### config.mk
export PLATFORM = ihp-sg13g2
export DESIGN_NAME = sdram_arbiter
export DESIGN_NICKNAME = d
export VERILOG_FILES = /design/src/rtl/sdram_arbiter.sv
export SDC_FILE = /design/constraint.sdc
export NUM_CORES = 1
export LEC_CHECK = 0
export BUFFER_PORTS_ARGS = -buffer_cell sg13g2_buf_1
export CAP_MARGIN = 30
export CORE_ASPECT_RATIO = 0.5
export CORE_MARGIN = 25
export CORE_UTILIZATION = 50
export DETAILED_ROUTE_END_ITERATION = 10
export PLACE_DENSITY = 0.75
export SYNTH_ARGS = -nofsm -noshare
export SYNTH_HDL_FRONTEND = slang
export SYNTH_SLANG_ARGS = --single-unit
export TNS_END_PERCENT = 5
### constraint.sdc
create_clock -name clk -period 0.9 [get_ports clk]
set_input_delay 0.135 -clock clk [delete_from_list [all_inputs] [get_ports clk]]
set_output_delay 0.135 -clock clk [all_outputs]
set_load 0.01 [all_outputs]
### src/rtl/sdram_arbiter.sv
// sdram_arbiter: shares one SDRAM controller port between NUM_PORTS requesters.
// Each port's request pulse is latched into a single pending entry.
// Pending entries are granted one at a time, and each grant becomes exactly
// one SDRAM access. Only one access is outstanding at any time.
// Optional macro SDRAM_ARB_RR_EN selects round-robin arbitration.
// Without it, arbitration is fixed priority and port 0 wins.
//
// state  | meaning
// S_IDLE | no access outstanding; grant a pending port if any
// S_WAIT | access issued; wait for mem_ack, then acknowledge the port
module sdram_arbiter #(
  parameter int NUM_PORTS = 3,
  parameter int ADDR_BITS = 22,
  parameter int DATA_BITS = 16
) (
  input  logic                           clk,
  input  logic                           rst,
  input  logic [NUM_PORTS-1:0]           port_req,
  input  logic [NUM_PORTS-1:0]           port_we,
  input  logic [NUM_PORTS*ADDR_BITS-1:0] port_addr,
  input  logic [NUM_PORTS*DATA_BITS-1:0] port_wdata,
  output logic [NUM_PORTS-1:0]           port_ack,
  output logic [DATA_BITS-1:0]           port_rdata,
  output logic                           mem_req,
  output logic                           mem_we,
  output logic [ADDR_BITS-1:0]           mem_addr,
  output logic [DATA_BITS-1:0]           mem_wdata,
  input  logic [DATA_BITS-1:0]           mem_rdata,
  input  logic                           mem_ack
);

  localparam int PW = (NUM_PORTS > 1) ? $clog2(NUM_PORTS) : 1;

  typedef enum logic {S_IDLE, S_WAIT} state_t;

  state_t                 state, state_nxt;
  logic [NUM_PORTS-1:0]   pending;
  logic [NUM_PORTS-1:0]   lat_we;
  logic [ADDR_BITS-1:0]   lat_addr  [NUM_PORTS];
  logic [DATA_BITS-1:0]   lat_wdata [NUM_PORTS];
  logic [PW-1:0]          gnt_sel;
  logic [PW-1:0]          gnt;
  logic                   issue;
  logic                   done;

`ifdef SDRAM_ARB_RR_EN
  logic [PW-1:0]          rr_ptr;

  // Round-robin pick: search pending entries starting at rr_ptr, wrapping around
  always_comb begin
    int  idx;
    logic found;
    gnt_sel = '0;
    found   = 1'b0;
    idx     = 0;
    for (int k = 0; k < NUM_PORTS; k++) begin
      idx = int'(rr_ptr) + k;
      if (idx >= NUM_PORTS) idx = idx - NUM_PORTS;
      if (!found && pending[idx]) begin
        gnt_sel = PW'(idx);
        found   = 1'b1;
      end
    end
  end

  // Advance the round-robin pointer past the port that was just granted
  always_ff @(posedge clk) begin
    if (rst) rr_ptr <= '0;
    else if (issue) rr_ptr <= (gnt_sel == PW'(NUM_PORTS - 1)) ? '0 : gnt_sel + 1'b1;
  end
`else
  // Fixed-priority pick: the lowest pending index wins
  always_comb begin
    gnt_sel = '0;
    for (int k = NUM_PORTS - 1; k >= 0; k--) begin
      if (pending[k]) gnt_sel = PW'(k);
    end
  end
`endif

  // FSM state register
  always_ff @(posedge clk) begin
    if (rst) state <= S_IDLE;
    else     state <= state_nxt;
  end

  // FSM next-state logic
  always_comb begin
    state_nxt = state;
    case (state)
      S_IDLE:  if (|pending) state_nxt = S_WAIT;
      S_WAIT:  if (mem_ack)  state_nxt = S_IDLE;
      default: state_nxt = S_IDLE;
    endcase
  end

  // FSM outputs: issue starts an access, done completes it
  always_comb begin
    issue = (state == S_IDLE) && (|pending);
    done  = (state == S_WAIT) && mem_ack;
  end

  // Request capture. A new pulse overrides a same-edge grant clear, so a
  // re-request is never lost. The latest request overwrites the latched fields.
  always_ff @(posedge clk) begin
    if (rst) begin
      pending <= '0;
      lat_we  <= '0;
      for (int i = 0; i < NUM_PORTS; i++) begin
        lat_addr[i]  <= '0;
        lat_wdata[i] <= '0;
      end
    end else begin
      for (int i = 0; i < NUM_PORTS; i++) begin
        if (issue && (gnt_sel == PW'(i))) pending[i] <= 1'b0;
        if (port_req[i]) begin
          pending[i]   <= 1'b1;
          lat_we[i]    <= port_we[i];
          lat_addr[i]  <= port_addr[i*ADDR_BITS +: ADDR_BITS];
          lat_wdata[i] <= port_wdata[i*DATA_BITS +: DATA_BITS];
        end
      end
    end
  end

  // Drive the controller: one-cycle strobe, fields held until the next grant
  always_ff @(posedge clk) begin
    if (rst) begin
      mem_req   <= 1'b0;
      mem_we    <= 1'b0;
      mem_addr  <= '0;
      mem_wdata <= '0;
      gnt       <= '0;
    end else begin
      mem_req <= issue;
      if (issue) begin
        mem_we    <= lat_we[gnt_sel];
        mem_addr  <= lat_addr[gnt_sel];
        mem_wdata <= lat_wdata[gnt_sel];
        gnt       <= gnt_sel;
      end
    end
  end

  // Return the completion to the granted port; only reads update port_rdata
  always_ff @(posedge clk) begin
    if (rst) begin
      port_ack   <= '0;
      port_rdata <= '0;
    end else begin
      port_ack <= '0;
      if (done) begin
        port_ack <= NUM_PORTS'(1) << gnt;
        if (!mem_we) port_rdata <= mem_rdata;
      end
    end
  end

endmodule

==> impl_metrics.json, run 1 <==
{
  "gp_congestion": 0.545,
  "cts_htree_levels": 5,
  "drv_fanout": 1,
  "reg2reg_slack_ps": -90,
  "die_area_sq_um": 52200,
  "vias": 8910,
  "slew-limit-headroom_pct": 91.4,
  "cellPowerDensity_nw_per_um2": 957,
  "overflow": 0,
  "dp_hpwl_um": 29600,
  "clk_pin_slew_ps": 30,
  "n_antenna_cell": 0,
  "taps": 0,
  "crit_top_cell": "buf_8",
  "clock_skew_ps": 10.1,
  "endpoint_kind": "flop",
  "synth_area_sq_um": 15500,
  "drt-pass1-iter-count": 5,
  "drc": 0,
  "critPathKind": "reg -> reg",
  "reg2reg_from": "pending[1]",
  "synth_warnings": 3,
  "drv_cap": 0,
  "hp-class": "in -> reg",
  "critPathSlowestCell": "dfrbpq_2",
  "min_to": "port_ack[1]",
  "rsz0062_at_grt": "true",
  "post-route-util_pct": 77.1,
  "grt_antenna_before_repair": 0,
  "dpl.cell_count": 1385,
  "min_delay_path_depth": 4,
  "power_leakage_uw": 0.639,
  "rows": 32,
  "vias_per_cell": 5.65,
  "worst_ep_required_time_ps": 1140,
  "worstPathArrival_ps": 1230,
  "root_buffer": "buf_8",
  "crit_path_max_fanout": 8,
  "worst_pin_slew_ps": 215,
  "violations": "max-fanout violations, negative setup slack",
  "finalPower_uw": 22200,
  "insertion_delay_ps": 370,
  "area_growth_pct": 49.4,
  "dieHeight_um": 175,
  "hold_viol_final": 0,
  "crit_path_cell_trace": "nor3_2 > buf_2 > nor2_2 > buf_8 > buf_8 > o21ai_1 > nor2_1",
  "dp_slack_ps": -140,
  "start_kind": "flop",
  "drtIter0Drc": 720,
  "routedWlPerCell_um": 26.9,
  "grt_pass1_wl_um": 64000,
  "drive_gt1_share_pct": 9.63,
  "io_pins": 198,
  "die_x_um": 299,
  "grt_usage_pct": 10.5,
  "ys_ff_latch": 182,
  "syn_inst": 934,
  "slew_viol_final": 0,
  "grt_pass1_vias": 8854,
  "synthFlopType": "dfrbpq_1",
  "drt_wl_total_um": 42500,
  "ir_drop_uv": 39000,
  "start_util_pct": 51.6,
  "fmax_ghz": 1.01,
  "yosysUniqueCellTypes": 25,
  "grt_max_degree": 17,
  "yosysSeqAreaShare_pct": 57.5,
  "fin_cells": 1578,
  "min_from": "mem_ack",
  "rr_worst_depth": 7,
  "nNetsFinal": 1709,
  "rr_endpoint": "mem_addr[18]",
  "setup_ws_ps": -89.4,
  "clk_path_buf_depth": 3,
  "io_buffers": 197,
  "setup-violations-final": 39,
  "fin_crit_sh_pct": 110,
  "cts.sinks": 182,
  "syn_avg_cell_area_sq_um": 16.6,
  "crit_path_max_incr_delay_ps": 210,
  "cts_made_buffers": 49,
  "status": "finished with violations",
  "cts_tree": "built",
  "period_needed_ps": 989,
  "core_area_sq_um": 30000,
  "ant_nets": 0
}
## metrics by stage
stage	hold slack, ps	TNS, ps	instance area (sq um)
after global placement	280	-2190	19200
after floorplan	241	0	16800
final	65.2	-2470	23200
after detailed placement	287	-4200	19200
after global routing	62.8	-4680	23200
after CTS	38.7	-1800	23100
## metal layers
layer | share of wire (%) | routed length [um] | vias up | track usage, %
Metal2 | 57 | 24000 | 4093 | 29.1
Metal4 | 6.5 | 2770 | 7 | 0.255
Metal5 | 0.16 | 70 | - | 0
Metal3 | 37 | 15600 | 428 | 14.2
Metal1 | - | - | 4382 | -
## layout by cell type, fill, tap and decap left out
| master | Yosys | routed |
|---|---|---|
| o21ai_1 | 80 | 80 |
| a221oi_1 | 39 | 39 |
| dlygate4sd3_1 | 0 | 133 |
| a21oi_1 | 140 | 140 |
| nand2_2 | 1 | 3 |
| tiehi | 1 | 182 |
| buf_2 | 18 | 37 |
| buf_1 | 53 | 263 |
| and4_1 | 1 | 1 |
| nor4_1 | 2 | 2 |
| nand2_1 | 265 | 263 |
| buf_8 | 9 | 70 |
| nor2_1 | 45 | 44 |
| inv_1 | 6 | 16 |
| nor2_2 | 1 | 2 |
| buf_16 | 2 | 19 |
| and2_1 | 1 | 1 |
| nor3_2 | 1 | 1 |
| nand3b_1 | 1 | 1 |
| nor3_1 | 2 | 2 |
| or2_2 | 0 | 1 |
| a22oi_1 | 1 | 1 |
| dfrbpq_2 | 0 | 4 |
| nand2b_1 | 79 | 79 |
| or2_1 | 2 | 1 |
| inv_2 | 1 | 1 |
| dfrbpq_1 | 182 | 178 |
| buf_4 | 1 | 14 |
## flip-flops by register name (all words and copies together) (netlist names), 3 cells and up
name / cells
lat_we: 3
lat_wdata: 48
pending: 3
port_rdata: 16
mem_addr: 22
port_ack: 3
lat_addr: 66
mem_wdata: 16
## synth_stat cells (all sizes together) (2+ instances only)
library cell	number	share of area, %
a21oi	140	8.2
nor3	3	0.22
dfrbpq	182	58
inv	7	0.26
nor4	2	0.14
or2	2	0.12
nand2	266	12
nand2b	79	4.6
a221oi	39	3.7
nor2	46	2.2
o21ai	80	4.7
buf	83	5.6
## worst max-delay path, delay by kind of cell, from the launching register on
family	cells	cell delay (ps)
buffers and inverters	3	310
and+or+nand+nor	3	250
DFF	1	210
AOI/OAI and AO/OA	1	110
## cells by family (layout without fill, tap and decap cells)
kind of cell | after synthesis | count (layout) | synth area share [%]
AOI/OAI and AO/OA | 260 | 260 | 16.6
and+or+nand+nor | 401 | 401 | 20.0
other | 1 | 182 | 0.0468
DFF | 182 | 182 | 57.5
buffers and inverters | 90 | 553 | 5.84
## worst max path at each step
| stage | start | to | slack, ps | cells past startpoint |
|---|---|---|---|---|
| detailed placement | pending[1] | mem_addr[16] | -140 | 5 |
| floorplan | pending[2] | mem_wdata[2] | 10 | 8 |
| global placement | pending[2] | mem_wdata[15] | -80 | 5 |
| CTS | pending[1] | mem_wdata[11] | -90 | 7 |
| finish | pending[1] | mem_addr[18] | -90 | 7 |
| global route | pending[1] | mem_wdata[3] | -160 | 7 |
## where the power goes
part	internal (uW)	switching [uW]	total [uW]
sequential	11600	212	11800
clock	5310	2700	8010
combinational	1180	1160	2340
total	18100	4080	22200
## layout make-up
| type | count | area, sq um |
|---|---|---|
| flip-flops and latches | 182 | 8920 |
| fillers | 1145 | 6860 |
| multi-input cells | 661 | 5680 |
| repair buffers | 487 | 5630 |
| clock buffers | 49 | 1500 |
| tie cells | 182 | 1320 |
| clock inverters | 10 | 54.4 |
| inverters | 7 | 39.9 |
## what timing repair did
action / 4_1_cts / 5_1_grt
endpoints found under the setup margin: 40 / 55
endpoints found under the hold margin: 133 / 0
setup buffers: 1 / 0
pin swaps: 9 / 9
hold buffers: 133 / 0
resized for setup: 20 / 17
Power figures use the tool's default switching activity.
==> inputs of run 2 (changes only) <==
--- a/config.mk
+++ b/config.mk
@@ -5,13 +5,16 @@
 export SDC_FILE = /design/constraint.sdc
 export NUM_CORES = 1
 export LEC_CHECK = 0
+export ABC_AREA = 1
 export BUFFER_PORTS_ARGS = -buffer_cell sg13g2_buf_1
 export CAP_MARGIN = 30
 export CORE_ASPECT_RATIO = 0.5
 export CORE_MARGIN = 25
 export CORE_UTILIZATION = 50
+export CTS_CLUSTER_SIZE = 7
 export DETAILED_ROUTE_END_ITERATION = 10
-export PLACE_DENSITY = 0.75
+export PLACE_DENSITY = 0.74
+export SKIP_CTS_REPAIR_TIMING = 1
 export SYNTH_ARGS = -nofsm -noshare
 export SYNTH_HDL_FRONTEND = slang
 export SYNTH_SLANG_ARGS = --single-unit
==> run 2 against run 1 <==
Effect of this change:
- the run still ends with max-fanout violations, negative setup slack unresolved
- critical path depth is the same
- sequential cell count is the same
- clock skew is essentially flat
- global-route usage shrank 1.1 points
- cell count grew 7.6%
- clock-buffer cell count is the same
- core utilization shrank 1.0 points
- largest power group unchanged
- highest routed layer unchanged
==> impl_metrics.json, run 2 <==
{
  "status": "finished with violations",
  "violations": "max-fanout violations, negative setup slack",
  "insertion_delay_ps": 370,
  "yosys.area.top_type": "dfrbpq_1",
  "taps": 0,
  "endpoint_kind": "flop",
  "grt_pass1_vias": 8394,
  "die_area_sq_um": 53300,
  "slew-limit-headroom_pct": 90.1,
  "grt_max_degree": 17,
  "nNetsFinal": 1829,
  "fin_crit_sh_pct": 118,
  "ir_drop_uv": 20000,
  "cts_htree_levels": 5,
  "synthTopCellsByCount": "nand2_1 (208), dfrbpq_1 (182), inv_1 (139)",
  "use_metal2_pct": 25.5,
  "seq_area_sq_um": 8920,
  "synth_warnings": 3,
  "dp_hpwl_um": 30600,
  "worst_pin_slew_ps": 247,
  "rsz0062_at_grt": "true",
  "ys_ff_latch": 182,
  "reg.largest.list": "lat_addr (66), lat_wdata (48), mem_addr (22)",
  "yosys-top-cells-area": "dfrbpq_1 (56%), nand2_1 (9.5%), o21ai_1 (7.6%), nand3_1 (6.7%), inv_1 (4.7%)",
  "core_area_sq_um": 31400,
  "clk_path_buf_depth": 3,
  "use_metal4_pct": 0.0650,
  "drv_cap": 0,
  "start_kind": "flop",
  "busiest_layer": "Metal2",
  "synthFlopType": "dfrbpq_1",
  "cts_made_buffers": 49,
  "use_metal3_pct": 13.3,
  "root_buffer": "buf_8",
  "finalPower_uw": 22500,
  "post-route-util_pct": 76.1,
  "n_antenna_cell": 0,
  "cts.sinks": 182,
  "overflow": 0,
  "yosysSeqAreaShare_pct": 56.0,
  "setup-violations-final": 40,
  "fill_cells": 1231,
  "routedWlPerCell_um": 25.6,
  "drc": 0,
  "cellPowerDensity_nw_per_um2": 941,
  "dieHeight_um": 176,
  "synth_top_area_share_pct": 56.0,
  "largest_reg_flops": 66,
  "start_util_pct": 50.8,
  "clock_skew_ps": 10.5,
  "vias_per_cell": 5.34,
  "setup_ws_ps": -164,
  "drt_wl_total_um": 43400,
  "syn_avg_cell_area_sq_um": 15.2,
  "fmax_ghz": 0.940,
  "grt_usage_pct": 9.36,
  "hold_viol_final": 0,
  "io_buffers": 197,
  "critPathKind": "reg -> reg",
  "period_needed_ps": 1060,
  "drive_gt1_share_pct": 11.0,
  "area_growth_pct": 49.9,
  "rows": 33,
  "grt_antenna_before_repair": 0,
  "drv_fanout": 1,
  "yosysUniqueCellTypes": 19,
  "gp_congestion": 0.505,
  "largest_register": "lat_addr",
  "drt-pass1-iter-count": 5,
  "power_leakage_uw": 0.685,
  "synth.most_common_cell": "nand2_1",
  "hp-class": "in -> reg",
  "die_x_um": 302,
  "io_pins": 198,
  "syn_inst": 1050,
  "synth_area_sq_um": 15900,
  "grt_pass1_wl_um": 58400,
  "final_cell_mix": "buf_1 (253), nand2_1 (203), tiehi (182)",
  "vias": 9072,
  "layout_commonest_cell": "buf_1",
  "crit_path_max_fanout": 5,
  "worst_ep_required_time_ps": 1150,
  "ant_nets": 0,
  "worstPathArrival_ps": 1310,
  "cts_tree": "built",
  "drtIter0Drc": 620,
  "clk_pin_slew_ps": 30,
  "slew_viol_final": 0,
  "multi_input_area_sq_um": 5520
}
run 2: critical path, stage by stage (launching register included):
cell,delay [ps]
dfrbpq_2,200
buf_8,80
nor3_2,220
buf_8,150
buf_1,90
a21oi_1,50
nor2_1,90
nor2_1,50
run 2: final timing paths:
kind,depth (start not counted),end,startpoint,slack (ps)
worst min-delay path,3,lat_we[0],port_req[0],80
worst max register to register,7,mem_addr[4],pending[1],-160
worst max-delay path,7,mem_addr[4],pending[1],-160
worst min register to register,2,port_rdata[2],port_rdata[2],280
run 2: report_power, final:
group	switching [uW]	total, uW	internal, uW
Combinational	1360	2660	1300
Clock	2650	7960	5310
Sequential	203	11800	11600
run 2: final cells by class:
type	instances	share of cell area [%]
Clock buffer	49	6.30
Clock inverter	10	0.228
Inverter	142	3.28
Multi-Input combinational cell	650	23.1
Sequential cell	182	37.4
Tie cell	182	5.53
Timing Repair Buffer	483	24.2
run 2: cell families after synthesis:
logic type / count (synthesis) / share of synthesized area (%)
simple gates: 453 / 22.5
buf+inv: 217 / 10.2
compound gates: 197 / 11.3
flops: 182 / 56.0
other cells: 1 / 0.0456
run 2: per-stage QoR:
stage	setup slack, ps	cells	setup TNS (ps)	instance area (sq um)	hold slack (ps)
3_5_place_dp	-104	1499	-3600	19700	277
4_1_cts	-117	1558	-2400	21200	-86.7
6_report	-164	1698	-3590	23900	81.3
3_3_place_gp	-84.5	1498	-1480	19700	274
2_1_floorplan	14.9	1231	0	17200	211
5_1_grt	-205	1698	-5120	23900	38.6
run 2: routing by layer:
layer,up-vias,wire length [um]
Metal2,4130,24800
Metal4,2,2410
Metal3,357,16100
Metal5,-,1
Metal1,4583,-
==> inputs of run 3 (changes only) <==
--- a/config.mk
+++ b/config.mk
@@ -13,7 +13,7 @@
 export CORE_UTILIZATION = 50
 export CTS_CLUSTER_SIZE = 7
 export DETAILED_ROUTE_END_ITERATION = 10
-export PLACE_DENSITY = 0.74
+export PLACE_DENSITY = 0.78
 export SKIP_CTS_REPAIR_TIMING = 1
 export SYNTH_ARGS = -nofsm -noshare
 export SYNTH_HDL_FRONTEND = slang
==> run 3 against run 2 <==
Effect of this change:
- highest routed layer unchanged
- worst hold slack got worse by 30 ps
- first-iteration DRC count grew 41%
- global-route usage hardly changed
- design area fell by 0.74%
- sequential share of layout area up 0.28 points
- non-clock buffer count shrank 12
- the run still ends with max-fanout violations, negative setup slack unresolved
- maximum frequency increased by 0.14%
- clock skew down 2.8 ps
==> impl_metrics.json, run 3 (synthesis results as in run 2) <==
{
  "status": "finished with violations",
  "violations": "max-fanout violations, negative setup slack",
  "gp_congestion": 0.486,
  "area_growth_pct": 48.8,
  "dp_hpwl_um": 30600,
  "cellPowerDensity_nw_per_um2": 952,
  "drv_cap": 0,
  "clk_path_buf_depth": 3,
  "die_x_um": 302,
  "drtIter0Drc": 872,
  "drive_gt1_share_pct": 12.0,
  "root_buffer": "buf_8",
  "hold_viol_final": 0,
  "fmax_ghz": 0.941,
  "setup-violations-final": 41,
  "grt_max_degree": 17,
  "p_sw_share_pct": 19.2,
  "final.setup.tns_ps": -3540,
  "largest_register": "lat_addr",
  "fin_crit_sh_pct": 118,
  "rsz0062_at_grt": "true",
  "drc": 0,
  "hp-class": "in -> reg",
  "slew_viol_final": 0,
  "fin_cells": 1686,
  "start_util_pct": 50.8,
  "finalPower_uw": 22600,
  "routedWlPerCell_um": 27.0,
  "critPathKind": "reg -> reg",
  "crit_path_max_fanout": 7,
  "drt_wl_total_um": 45600,
  "die_area_sq_um": 53300,
  "layout_commonest_cell": "buf_1",
  "crit_start": "pending[0]",
  "setup_ws_ps": -162,
  "grt_antenna_before_repair": 0,
  "pwr-share-seq_pct": 52.6,
  "largest_reg_flops": 66,
  "slew-limit-headroom_pct": 92.2,
  "rows": 33,
  "clock_skew_ps": 7.75,
  "cts_htree_levels": 5,
  "core_area_sq_um": 31400,
  "grt_usage_pct": 9.38,
  "period_needed_ps": 1060,
  "dp_slack_ps": -104,
  "dieHeight_um": 176,
  "power.internal_uw": 18200,
  "worst_ep_required_time_ps": 1130,
  "ir_drop_uv": 13800,
  "power_leakage_uw": 0.700,
  "taps": 0,
  "reg.largest.list": "lat_addr (66), lat_wdata (48), mem_addr (22)",
  "worst_pin_slew_ps": 196,
  "insertion_delay_ps": 370,
  "reg2reg_from": "pending[0]",
  "cts_tree": "built",
  "clk_pin_slew_ps": 30,
  "vias": 9515,
  "nNetsFinal": 1817,
  "worstPathArrival_ps": 1300,
  "ant_nets": 0,
  "design_area_sq_um": 23700,
  "io_buffers": 197,
  "dpl.cell_count": 1487,
  "io_pins": 198,
  "n_antenna_cell": 0,
  "final_cell_mix": "buf_1 (231), nand2_1 (193), tiehi (182)",
  "vias_per_cell": 5.64,
  "min_from": "port_req[2]",
  "overflow": 0,
  "place_area_sq_um": 19600,
  "p_comb_share_pct": 11.8,
  "drt-pass1-iter-count": 5,
  "endpoint_kind": "flop",
  "drv_fanout": 1,
  "grt_pass1_wl_um": 58600,
  "p_switching_uw": 4330,
  "cts_made_buffers": 49,
  "clock_power_share_pct": 35.6,
  "grt_pass1_vias": 8196,
  "start_kind": "flop",
  "cts.sinks": 182
}
-- run 3: path summary, 6_finish.rpt --
check | endpoint | slack [ps] | cells past startpoint
min | pending[2] | 50 | 3
max reg2reg | mem_wdata[8] | -160 | 7
max | mem_wdata[8] | -160 | 7
min reg2reg | port_rdata[9] | 280 | 2
-- run 3: metal layers --
metal | up-vias | GRT usage (%) | routed length, um
Metal5 | - | 0 | 93
Metal4 | 14 | 0.374 | 4210
Metal3 | 587 | 12.4 | 15300
Metal2 | 4366 | 26.5 | 25900
Metal1 | 4548 | - | -
-- run 3: worst max-delay path: stages (launching register included) --
cell and delay (ps):
dfrbpq_2 200, nor2_2 130, buf_2 150, buf_2 130, nand3_1 120, nand2_2 70, nor2_1 50, nor2_1 80
-- run 3: per-stage QoR --
step                      hold WS, ps  utilization (%)
final                            51.3             75.5
after global routing             46.9             75.5
after CTS                       -96.1             67.4
after detailed placement          277             62.4
after global placement            272             62.4
after floorplan                   211                -
-- run 3: layout make-up --
type / count / area [sq um]
Sequential cell: 182 / 8920
Fill cell: 1223 / 7680
Timing Repair Buffer: 471 / 5590
Multi-Input combinational cell: 650 / 5530
Clock buffer: 49 / 1500
Tie cell: 182 / 1320
Inverter: 142 / 782
Clock inverter: 10 / 54.4
-- run 3: power groups by stage --
stage / logic, uW / clock network (uW) / registers, uW
floorplan: 1130 / 0 / 11900
global placement: 1960 / 0 / 11900
detailed placement: 2010 / 0 / 11900
CTS: 2040 / 7990 / 11800
global route: 2900 / 8390 / 11900
finish: 2670 / 8030 / 11900
